`config.mk`:
```
export PLATFORM = ihp-sg13g2
export DESIGN_NAME = alu_seq_flat
export DESIGN_NICKNAME = d
export VERILOG_FILES = /design/src/rtl/alu_seq_if.sv /design/src/rtl/alu_seq.sv /design/src/flat_wrapper.sv
export SDC_FILE = /design/constraint.sdc
export NUM_CORES = 1
export LEC_CHECK = 0
export BUFFER_PORTS_ARGS = -buffer_cell sg13g2_buf_2
export CAP_MARGIN = 25
export CORE_UTILIZATION = 50
export CTS_BUF_LIST = sg13g2_buf_4
export DETAILED_ROUTE_END_ITERATION = 16
export HOLD_SLACK_MARGIN = 0.08
export PLACE_DENSITY = 0.7
export SLEW_MARGIN = 40
export SYNTH_ARGS = -nofsm -noshare
export SYNTH_HDL_FRONTEND = slang
export SYNTH_SLANG_ARGS = --single-unit
```
`constraint.sdc`:
```
create_clock -name i_clock -period 2.3 [get_ports i_clock]
set_clock_uncertainty 0.05 [all_clocks]
set_input_delay 0 -clock i_clock [delete_from_list [all_inputs] [get_ports i_clock]]
set_output_delay 0 -clock i_clock [all_outputs]
set_load 0.01 [all_outputs]
```
`src/rtl/alu_seq_if.sv`:
```
// -----------------------------------------------------------------------------
// alu_seq_if
// Bundles the switch bank, the two buttons and the result/flag outputs of the
// sequenced ALU execution stage.
//   master : drives i_sw, i_btn_load, i_btn_clear; observes the results
//   slave  : the alu_seq block itself
// Signals
//   i_sw        [SW_W-1:0]   switch bank (operands and opcode)
//   i_btn_load               load/advance button
//   i_btn_clear              abort/clear button
//   o_res       [DATA_W-1:0] signed registered result
//   o_carry                  carry (ADD) / borrow (SUB)
//   o_zero                   result == 0
//   o_ovf                    signed overflow (ADD/SUB)
//   o_valid                  result/flags hold a completed result
//   o_state     [2:0]        current sequencer state
// -----------------------------------------------------------------------------
interface alu_seq_if #(
  parameter int DATA_W = 8,
  parameter int OP_W   = 6,
  parameter int SW_W   = 8
);
  logic [SW_W-1:0]          i_sw;
  logic                     i_btn_load;
  logic                     i_btn_clear;
  logic signed [DATA_W-1:0] o_res;
  logic                     o_carry;
  logic                     o_zero;
  logic                     o_ovf;
  logic                     o_valid;
  logic [2:0]               o_state;

  modport master (
    output i_sw, i_btn_load, i_btn_clear,
    input  o_res, o_carry, o_zero, o_ovf, o_valid, o_state
  );

  modport slave (
    input  i_sw, i_btn_load, i_btn_clear,
    output o_res, o_carry, o_zero, o_ovf, o_valid, o_state
  );
endinterface

```
`src/rtl/alu_seq.sv`:
```
// -----------------------------------------------------------------------------
// alu_seq
// Sequenced ALU execution stage. Operand A, operand B and the opcode are loaded
// one after another from a single switch bank with the load button; a dedicated
// EXEC cycle registers the result and flags, which are then held with a valid
// strobe until the next load. A clear button aborts and zeroes everything.
//
// Ports
//   i_clock    system clock, rising edge
//   i_reset_n  asynchronous active-low reset
//   bus        alu_seq_if.slave: i_sw, i_btn_load, i_btn_clear in;
//              o_res, o_carry, o_zero, o_ovf, o_valid, o_state out
//
// Build option
//   ALU_SEQ_BTN_EDGE_EN  defined: buttons are rising-edge detected (one event
//                        per press). Undefined: the button level is the event,
//                        so a held load advances one state per cycle.
// -----------------------------------------------------------------------------
module alu_seq #(
  parameter int DATA_W = 8,
  parameter int OP_W   = 6,
  parameter int SW_W   = 8
) (
  input  logic      i_clock,
  input  logic      i_reset_n,
  alu_seq_if.slave  bus
);

  typedef enum logic [2:0] {
    WAIT_A  = 3'd0,
    WAIT_B  = 3'd1,
    WAIT_OP = 3'd2,
    EXEC    = 3'd3,
    DONE    = 3'd4
  } state_t;

  localparam logic [OP_W-1:0] OP_ADD = OP_W'(6'b100000);
  localparam logic [OP_W-1:0] OP_SUB = OP_W'(6'b100010);
  localparam logic [OP_W-1:0] OP_AND = OP_W'(6'b100100);
  localparam logic [OP_W-1:0] OP_OR  = OP_W'(6'b100101);
  localparam logic [OP_W-1:0] OP_XOR = OP_W'(6'b100110);
  localparam logic [OP_W-1:0] OP_NOR = OP_W'(6'b100111);
  localparam logic [OP_W-1:0] OP_SRL = OP_W'(6'b000010);
  localparam logic [OP_W-1:0] OP_SRA = OP_W'(6'b000011);

  // Shift amounts at or above this limit flush the operand completely.
  localparam logic [DATA_W:0] SHIFT_LIM = (DATA_W+1)'(DATA_W);

  // Returns {result, carry, ovf}; zero is derived from the result by the caller.
  function automatic logic [DATA_W+1:0] alu_calc(
    input logic [OP_W-1:0]          op,
    input logic signed [DATA_W-1:0] a,
    input logic signed [DATA_W-1:0] b
  );
    logic [DATA_W:0]          wide;
    logic signed [DATA_W-1:0] res;
    logic                     carry;
    logic                     ovf;
    logic                     big_shift;
    wide      = '0;
    res       = '0;
    carry     = 1'b0;
    ovf       = 1'b0;
    big_shift = ({1'b0, b} >= SHIFT_LIM);
    case (op)
      OP_ADD: begin
        wide  = {1'b0, a} + {1'b0, b};
        res   = signed'(wide[DATA_W-1:0]);
        carry = wide[DATA_W];
        ovf   = (a[DATA_W-1] == b[DATA_W-1]) && (res[DATA_W-1] != a[DATA_W-1]);
      end
      OP_SUB: begin
        // The borrow out of the extended subtraction is exactly A < B unsigned.
        wide  = {1'b0, a} - {1'b0, b};
        res   = signed'(wide[DATA_W-1:0]);
        carry = wide[DATA_W];
        ovf   = (a[DATA_W-1] != b[DATA_W-1]) && (res[DATA_W-1] != a[DATA_W-1]);
      end
      OP_AND: res = a & b;
      OP_OR:  res = a | b;
      OP_XOR: res = a ^ b;
      OP_NOR: res = ~(a | b);
      OP_SRL: res = big_shift ? '0 : signed'($unsigned(a) >> $unsigned(b));
      OP_SRA: res = big_shift ? {DATA_W{a[DATA_W-1]}} : (a >>> $unsigned(b));
      default: res = '0;
    endcase
    return {res, carry, ovf};
  endfunction

  state_t                   state;
  logic signed [DATA_W-1:0] a_p0;
  logic signed [DATA_W-1:0] b_p0;
  logic [OP_W-1:0]          op_p0;
  logic signed [DATA_W-1:0] res_p1;
  logic                     carry_p1;
  logic                     zero_p1;
  logic                     ovf_p1;
  logic                     vld_p1;
  logic                     load_ev;
  logic                     clear_ev;
  logic [DATA_W+1:0]        alu_out;

`ifdef ALU_SEQ_BTN_EDGE_EN
  logic load_q;
  logic clear_q;

  always_ff @(posedge i_clock or negedge i_reset_n) begin
    if (!i_reset_n) begin
      load_q  <= 1'b0;
      clear_q <= 1'b0;
    end else begin
      load_q  <= bus.i_btn_load;
      clear_q <= bus.i_btn_clear;
    end
  end

  assign load_ev  = bus.i_btn_load  & ~load_q;
  assign clear_ev = bus.i_btn_clear & ~clear_q;
`else
  assign load_ev  = bus.i_btn_load;
  assign clear_ev = bus.i_btn_clear;
`endif

  // ---- operand stage (p0) -> execute stage (p1) ----
  always_comb begin
    alu_out = alu_calc(op_p0, a_p0, b_p0);
  end

  always_ff @(posedge i_clock or negedge i_reset_n) begin
    if (!i_reset_n) begin
      state    <= WAIT_A;
      a_p0     <= '0;
      b_p0     <= '0;
      op_p0    <= '0;
      res_p1   <= '0;
      carry_p1 <= 1'b0;
      zero_p1  <= 1'b0;
      ovf_p1   <= 1'b0;
      vld_p1   <= 1'b0;
    end else if (clear_ev) begin
      state    <= WAIT_A;
      a_p0     <= '0;
      b_p0     <= '0;
      op_p0    <= '0;
      res_p1   <= '0;
      carry_p1 <= 1'b0;
      zero_p1  <= 1'b0;
      ovf_p1   <= 1'b0;
      vld_p1   <= 1'b0;
    end else begin
      case (state)
        WAIT_A: if (load_ev) begin
          a_p0  <= signed'(bus.i_sw[DATA_W-1:0]);
          state <= WAIT_B;
        end
        WAIT_B: if (load_ev) begin
          b_p0  <= signed'(bus.i_sw[DATA_W-1:0]);
          state <= WAIT_OP;
        end
        WAIT_OP: if (load_ev) begin
          op_p0 <= bus.i_sw[OP_W-1:0];
          state <= EXEC;
        end
        EXEC: begin
          // Load presses landing here are deliberately dropped.
          res_p1   <= signed'(alu_out[DATA_W+1:2]);
          carry_p1 <= alu_out[1];
          ovf_p1   <= alu_out[0];
          zero_p1  <= (alu_out[DATA_W+1:2] == '0);
          vld_p1   <= 1'b1;
          state    <= DONE;
        end
        DONE: if (load_ev) begin
          // Result and flags stay on display; only the strobe drops.
          a_p0   <= signed'(bus.i_sw[DATA_W-1:0]);
          vld_p1 <= 1'b0;
          state  <= WAIT_B;
        end
        default: state <= WAIT_A;
      endcase
    end
  end

  assign bus.o_res   = res_p1;
  assign bus.o_carry = carry_p1;
  assign bus.o_zero  = zero_p1;
  assign bus.o_ovf   = ovf_p1;
  assign bus.o_valid = vld_p1;
  assign bus.o_state = state;

endmodule

```
`src/flat_wrapper.sv`:
```
// flat-port wrapper written by rule: the top's interface ports become plain ports
module alu_seq_flat 
#(
  parameter int DATA_W = 8,
  parameter int OP_W   = 6,
  parameter int SW_W   = 8
)
  (i_clock, i_reset_n, bus_i_sw, bus_i_btn_load, bus_i_btn_clear, bus_o_res, bus_o_carry, bus_o_zero, bus_o_ovf, bus_o_valid, bus_o_state);
  alu_seq_if #(.DATA_W(DATA_W), .OP_W(OP_W), .SW_W(SW_W)) bus_i ();
  input  logic i_clock;
  input  logic i_reset_n;
  input wire logic [$bits(bus_i.i_sw)-1:0] bus_i_sw;
  input wire logic [$bits(bus_i.i_btn_load)-1:0] bus_i_btn_load;
  input wire logic [$bits(bus_i.i_btn_clear)-1:0] bus_i_btn_clear;
  output wire logic [$bits(bus_i.o_res)-1:0] bus_o_res;
  output wire logic [$bits(bus_i.o_carry)-1:0] bus_o_carry;
  output wire logic [$bits(bus_i.o_zero)-1:0] bus_o_zero;
  output wire logic [$bits(bus_i.o_ovf)-1:0] bus_o_ovf;
  output wire logic [$bits(bus_i.o_valid)-1:0] bus_o_valid;
  output wire logic [$bits(bus_i.o_state)-1:0] bus_o_state;
  assign bus_i.i_sw = bus_i_sw;
  assign bus_i.i_btn_load = bus_i_btn_load;
  assign bus_i.i_btn_clear = bus_i_btn_clear;
  assign bus_o_res = bus_i.o_res;
  assign bus_o_carry = bus_i.o_carry;
  assign bus_o_zero = bus_i.o_zero;
  assign bus_o_ovf = bus_i.o_ovf;
  assign bus_o_valid = bus_i.o_valid;
  assign bus_o_state = bus_i.o_state;
  alu_seq #(.DATA_W(DATA_W), .OP_W(OP_W), .SW_W(SW_W)) u_core (.i_clock(i_clock), .i_reset_n(i_reset_n), .bus(bus_i));
endmodule
```
==> run_results.csv, run 1 <==
group,metric,value,unit
outcome,status,"finished, final reports clean",
pwr,switchingPower,426,uW
route,wl_metal2,6.04,mm
sta,post-route-min-period,2.04,ns
place,place_inst,450,
clock_tree,cts_tree,"done",
worst_setup_path,r2r-start,"u_core.b_p0[0]",
logic_synthesis,yosysSeqAreaShare,29.4,%
route,drtPass1Iterations,4,
grt,overflow,0,
pwr,ir_drop,0.00460,V
worst_setup_path,critPathLaunchType,"flip-flop",
worst_setup_path,cp_num_buf_inv,0,
route,ant_nets,0,
pwr,clkPwrFrac,17.3,%
logic_synthesis,ys_types,45,
worst_setup_path,reg2reg_depth,9,
logic_synthesis,synth_top_cell_by_area,"dfrbpq_1",
place,dpl_cell_area,0.00606,mm^2
worst_setup_path,arrival,2.10,ns
worst_setup_path,end_kind,"flip-flop",
die,die_h,146,um
worst_setup_path,cp_max_fo,8,
layout,layout.nets,485,
grt,grt_antenna_before_repair,0,
sta,period_share,88.6,%
min_path,holdCritStartpoint,"u_core.bus.o_res[5]",
route,drc,0,
layout,fill_cells,705,
logic_synthesis,yosys_warnings,1,
logic_synthesis,netlist_instances,429,
grt,grt_max_degree,9,
die,taps,0,
worst_setup_path,cpMaxStageDelayCell,"a221oi_1",
logic_synthesis,synth.avg_cell_area,14.4,um^2
die,num_io_pins,27,
grt,grt_pass1_wl,19.5,mm
place,pre_cts_ws,0.297,ns
sta,clock.fmax,0.491,GHz
sta,drv_fanout,0,
sta,setup_violations,0,
layout,final_common_cell,"nand2_1",
min_path,min_delay_worst_endpoint,"u_core.bus.o_res[5]",
worst_setup_path,reg2reg_to,"u_core.bus.o_zero",
sta,setup-tns-final,0,ns
layout,syn2layout_area_growth,3.80,%
route,metal3_length,5.49,mm
grt,track_usage,7.95,%
die,initial_core_util,50.9,%
worst_setup_path,crit_path_cell_trace,"nand3_1 > a221oi_1 > o21ai_1 > nand4_1 > nand3_1 > o21ai_1 > mux2_1 > nor3_2 > a21o_1",
die,die-area,0.0213,mm^2
pwr,intPower,1260,uW
clock_tree,cts.sinks,37,
worst_setup_path,cpPeakStageDelay,0.36,ns
place,hpwl,9.57,mm
clock_tree,clock_latency,0.23,ns
die,row_count,29,
pwr,p_seq_share,56.7,%
pwr,combPwrFrac,26.0,%
sta,relSlewSlack,76.5,%
route,wl_per_cell,25.5,um
min_path,hold_path.class,"reg2reg",
route,top_layer,"Metal5",
sta,worst-slew-pin-transition,0.590,ns
place,io_buffers,26,
clock_tree,path_clk_slew,0.04,ns
sta,rsz0062_at_grt,"false",
worst_setup_path,path_delay_family,"compound AO/OA/AOI/OAI gates",
sta,hold_viol,0,
worst_setup_path,cp.required,2.36,ns
worst_setup_path,rrSetupSlack,0.26,ns
route,metal4_length,529,um
clock_tree,ctsResizeCount,0,
sta,hold_slack,0.236,ns
clock_tree,cts_root_buffer,"buf_4",
die,dieWidth,146,um
clock_tree,clock_path_buffers,2,
sta,setup_ws,0.261,ns
place,gp_congestion,0.509,
logic_synthesis,yosysTopAreaCellShare,29.4,%
clock_tree,h-tree-depth,3,
route,viasPerCell,6.66,
layout,stdcell_count,474,
route,postRouteWirelength,12.1,mm
sta,maxSlewViolCount,0,
route,vias,3156,
layout,most-common-layout-cells,"40 x nand2_1, 38 x nor2_1, 37 x dfrbpq_1, 36 x o21ai_1, 35 x buf_1",
clock_tree,numCtsBuffers,9,
grt,grt_pass1_vias,3145,
route,drtIter0Drc,256,
logic_synthesis,synth_fp_nets,441,
layout,final_area,0.00640,mm^2
clock_tree,postCtsSetupRepairBufs,0,
clock_tree,ctsHoldBuffers,12,
pwr,swShare,25.3,%
die,fp.coreArea,0.0121,mm^2
worst_setup_path,crit_type,"reg2reg",
pwr,power_density,263,mW/mm^2
pwr,p_leak,0.387,uW
logic_synthesis,netlist_area,0.00617,mm^2
logic_synthesis,synth_top_cells_by_area,"dfrbpq_1 29%, mux2_1 7.9%, o21ai_1 5.3%",
layout,num_antenna_cells,0,
layout,drive_above_1_share,13.5,%
flow_run,max_cap_viol_count,0,
min_path,min_delay_path_depth,2,
logic_synthesis,ys_ff_latch,37,
logic_synthesis,synth_flop_cell,"dfrbpq_1",
[power by group through the flow]
stage / Sequential [uW] / Combinational (uW) / Clock (uW)
floorplan: 940 / 393 / 0
global placement: 963 / 411 / 0
detailed placement: 965 / 419 / 0
global route: 960 / 480 / 330
finish: 955 / 438 / 292
CTS: 955 / 432 / 304
[kinds of logic (layout without fill, tap and decap cells)]
family	count (synthesis)	count (layout)	synth area share, %
AO/OA/AOI/OAI	89	89	15.3
XOR/XNOR	16	16	3.77
buffers and inverters	63	108	12.2
flip-flops	37	37	29.4
multiplexers	31	31	10.1
AND/OR/NAND/NOR	193	193	29.2
[worst reg2reg max path, stage by stage, from the launching register on]
cell and delay [ns]:
dfrbpq_1 0.28, nand3_1 0.12, a221oi_1 0.36, o21ai_1 0.23
nand4_1 0.09, nand3_1 0.09, o21ai_1 0.24, mux2_1 0.23
nor3_2 0.11, a21o_1 0.13
[sequential cells by signal, summed over array words and instances (netlist names)]
name / flops
u_core.a_p0: 8
u_core.b_p0: 8
u_core.bus.o_carry: 1
u_core.bus.o_ovf: 1
u_core.bus.o_res: 8
u_core.bus.o_state: 3
u_core.bus.o_valid: 1
u_core.bus.o_zero: 1
u_core.op_p0: 6
[cell type report]
type                       count  area [um^2]  area share, %
clock buffer                   9          131           2.04
clock inverter                 3         16.3          0.255
inverter                      19          118           1.84
multi-input combinational    329         3600           56.3
sequential                    37         1810           28.3
timing repair buffer          77          722           11.3
[synth_stat cells (7+ instances only)]
cell type,count
a21o_1,7
a21oi_1,20
a221oi_1,15
a22oi_1,8
and2_1,7
buf_1,16
buf_2,12
dfrbpq_1,37
inv_1,15
mux2_1,27
nand2_1,40
nand2b_1,16
nand3_1,21
nand4_1,11
nor2_1,38
nor2b_1,18
o21ai_1,36
xnor2_1,8
xor2_1,8
[worst max-delay path by stage]
stage | endpoint | depth (start not counted) | start
after floorplan | u_core.bus.o_zero | 11 | u_core.b_p0[0]
after global placement | u_core.bus.o_zero | 9 | u_core.b_p0[0]
after detailed placement | u_core.bus.o_zero | 9 | u_core.b_p0[0]
after CTS | u_core.bus.o_zero | 9 | u_core.b_p0[0]
after global routing | u_core.bus.o_zero | 9 | u_core.b_p0[0]
final | u_core.bus.o_zero | 9 | u_core.b_p0[0]
[metal layers]
metal | track usage, % | up-vias
Metal5 | 0 | -
Metal4 | 0.0867 | 2
Metal3 | 12.6 | 92
Metal2 | 20.0 | 1451
Metal1 | - | 1611
[through the flow]
| step | utilization (%) | power [uW] |
|---|---|---|
| floorplan | - | 1330 |
| global placement | 50.0 | 1370 |
| detailed placement | 50.0 | 1380 |
| CTS | 52.9 | 1690 |
| global route | 52.9 | 1770 |
| finish | 52.9 | 1690 |
(Power assumes the default switching activity.)
==> inputs of run 2 (changes only) <==
Clock period 2.3 ns to 2 ns, I/O delays scaled along.
==> run 2 against run 1 <==
  * Die area unchanged
  * Register-to-register slack worse by 0.11 ns
  * Sequential cell count is the same
  * Worst hold slack better by 0.0086 ns
  * First-iteration DRC count decreased by 7.4%
  * Count of clock-buffer cells in the layout stayed put
  * Power grew 16%
  * Sequential power rose by 14%
  * Combinational power up 18%
  * Via count is 1.5% higher
  * Design area grew 2.1%
  * Largest cell class unchanged
  * Highest routed layer unchanged
==> run_results.csv, run 2 (synthesis gave the netlist of run 1 again) <==
group,metric,value,unit
grt,grt_pass1_vias,3131,
clock_tree,clock_path_buffers,2,
worst_setup_path,crit_type,"reg2reg",
grt,groute.layer.metal3.usage,12.1,%
place,hpwl,9.55,mm
layout,syn2layout_area_growth,5.94,%
layout,regArea,0.00182,mm^2
route,wl_per_cell,24.5,um
sta,setup-tns-final,0,ns
clock_tree,cts.sinks,37,
die,fp.coreArea,0.0121,mm^2
place,io_buffers,26,
sta,relSlewSlack,82.5,%
sta,worst-slew-pin-transition,0.438,ns
place,gp_congestion,0.547,
die,dieWidth,146,um
layout,num_antenna_cells,0,
grt,grt_use_metal4,0.217,%
pwr,intPower,1460,uW
clock_tree,cts_tree,"done",
worst_setup_path,cp.required,2.07,ns
grt,grt_antenna_before_repair,0,
grt,track_usage,7.90,%
sta,post-route-min-period,1.85,ns
route,vias,3202,
worst_setup_path,cp_max_fo,7,
clock_tree,numCtsBuffers,9,
route,drtPass1Iterations,4,
worst_setup_path,arrival,1.91,ns
sta,rsz0062_at_grt,"false",
route,drc,0,
clock_tree,clock_latency,0.23,ns
sta,hold_slack,0.244,ns
die,taps,0,
layout,most-common-layout-cells,"46 x buf_1, 40 x nand2_1, 38 x nor2_1, 36 x o21ai_1, 35 x dfrbpq_1",
layout,final_common_cell,"buf_1",
pwr,p_leak,0.376,uW
die,die_h,146,um
outcome,status,"finished, final reports clean",
clock_tree,path_clk_slew,0.04,ns
grt,grt_max_degree,9,
sta,clock.fmax,0.541,GHz
die,die-area,0.0213,mm^2
layout,fill_cells,723,
route,postRouteWirelength,12.0,mm
layout,drive_above_1_share,14.3,%
pwr,switchingPower,494,uW
die,initial_core_util,50.9,%
sta,drv_fanout,0,
worst_setup_path,end_kind,"flip-flop",
pwr,power_density,299,mW/mm^2
pwr,ir_drop,0.00401,V
die,row_count,29,
grt,grt_pass1_wl,19.4,mm
layout,final_area,0.00653,mm^2
min_path,hold_path.class,"reg2reg",
pwr,swShare,25.3,%
layout,utilization,54.0,%
route,drtIter0Drc,237,
worst_setup_path,critPathLaunchType,"flip-flop",
sta,setup_violations,0,
pwr,combPwrFrac,26.5,%
sta,period_share,92.5,%
pwr,p_total,1950,uW
die,num_io_pins,27,
route,ant_nets,0,
clock_tree,h-tree-depth,3,
grt,top_usage_layer,"Metal2",
route,viasPerCell,6.56,
place,dpl_cell_area,0.00614,mm^2
pwr,clkPwrFrac,17.5,%
layout,layout.nets,499,
clock_tree,cts_root_buffer,"buf_4",
flow_run,max_cap_viol_count,0,
sta,hold_viol,0,
layout,multi_input_area,0.00361,mm^2
grt,overflow,0,
pwr,p_seq_share,56.0,%
grt,metal2_usage,20.4,%
sta,maxSlewViolCount,0,
run 2: changes by cell type in the layout (fill, tap and decap cells not counted):
cell / before / now
buf_2: 30 / 31
buf_1: 35 / 46
buf_4: 9 / 11
dfrbpq_1: 37 / 35
nor4_1: 3 / 2
nor4_2: 5 / 6
dfrbpq_2: 0 / 2
run 2: final timing paths:
check                               startpoint                   to  slack [ns]  cells after the start
min in group asynchronous            i_reset_n      u_core.op_p0[0]        0.31                      2
max in group asynchronous            i_reset_n       u_core.b_p0[5]        1.10                      4
hold / removal             u_core.bus.o_res[4]  u_core.bus.o_res[4]        0.24                      2
hold reg to reg            u_core.bus.o_res[4]  u_core.bus.o_res[4]        0.24                      2
setup reg to reg                u_core.b_p0[1]    u_core.bus.o_zero        0.15                      9
setup / recovery                u_core.b_p0[1]    u_core.bus.o_zero        0.15                      9
run 2: layout make-up:
| type | instances | area share [%] |
|---|---|---|
| Clock buffer | 9 | 2.00 |
| Multi-Input combinational cell | 329 | 55.3 |
| Inverter | 19 | 1.81 |
| Clock inverter | 3 | 0.250 |
| Timing Repair Buffer | 91 | 12.9 |
| Sequential cell | 37 | 27.8 |
run 2: per-layer routing:
layer	share of wire, %	vias up	wire length [um]
Metal4	5.0	5	601
Metal1	-	1644	-
Metal3	45	117	5350
Metal2	50	1436	5980
Metal5	0.24	-	29
run 2: power by group through the flow:
stage,sequential (uW),combinational (uW),clock [uW]
after global placement,1100,483,0
final,1090,518,343
after CTS,1090,506,354
after global routing,1100,570,384
after detailed placement,1100,490,0
after floorplan,1080,451,0
run 2: metrics by stage:
stage	worst slack (ns)	cells
detailed placement	0.117	462
finish	0.150	488
floorplan	0.311	429
CTS	0.104	486
global placement	0.146	462
global route	0.0126	488
run 2: worst max-delay path: stages (launching register included):
cell,delay (ns)
dfrbpq_1,0.21
buf_1,0.15
buf_1,0.20
buf_1,0.16
mux4_1,0.15
mux2_1,0.12
a221oi_1,0.23
nand4_1,0.18
nor4_2,0.17
a21o_1,0.13
run 2: repair_timing:
item | in CTS | in global routing
hold buffers | 12 | 0
endpoints found under the setup margin | 0 | 4
resized for setup | 0 | 8
endpoints found under the hold margin | 28 | 0
setup buffers | 0 | 2
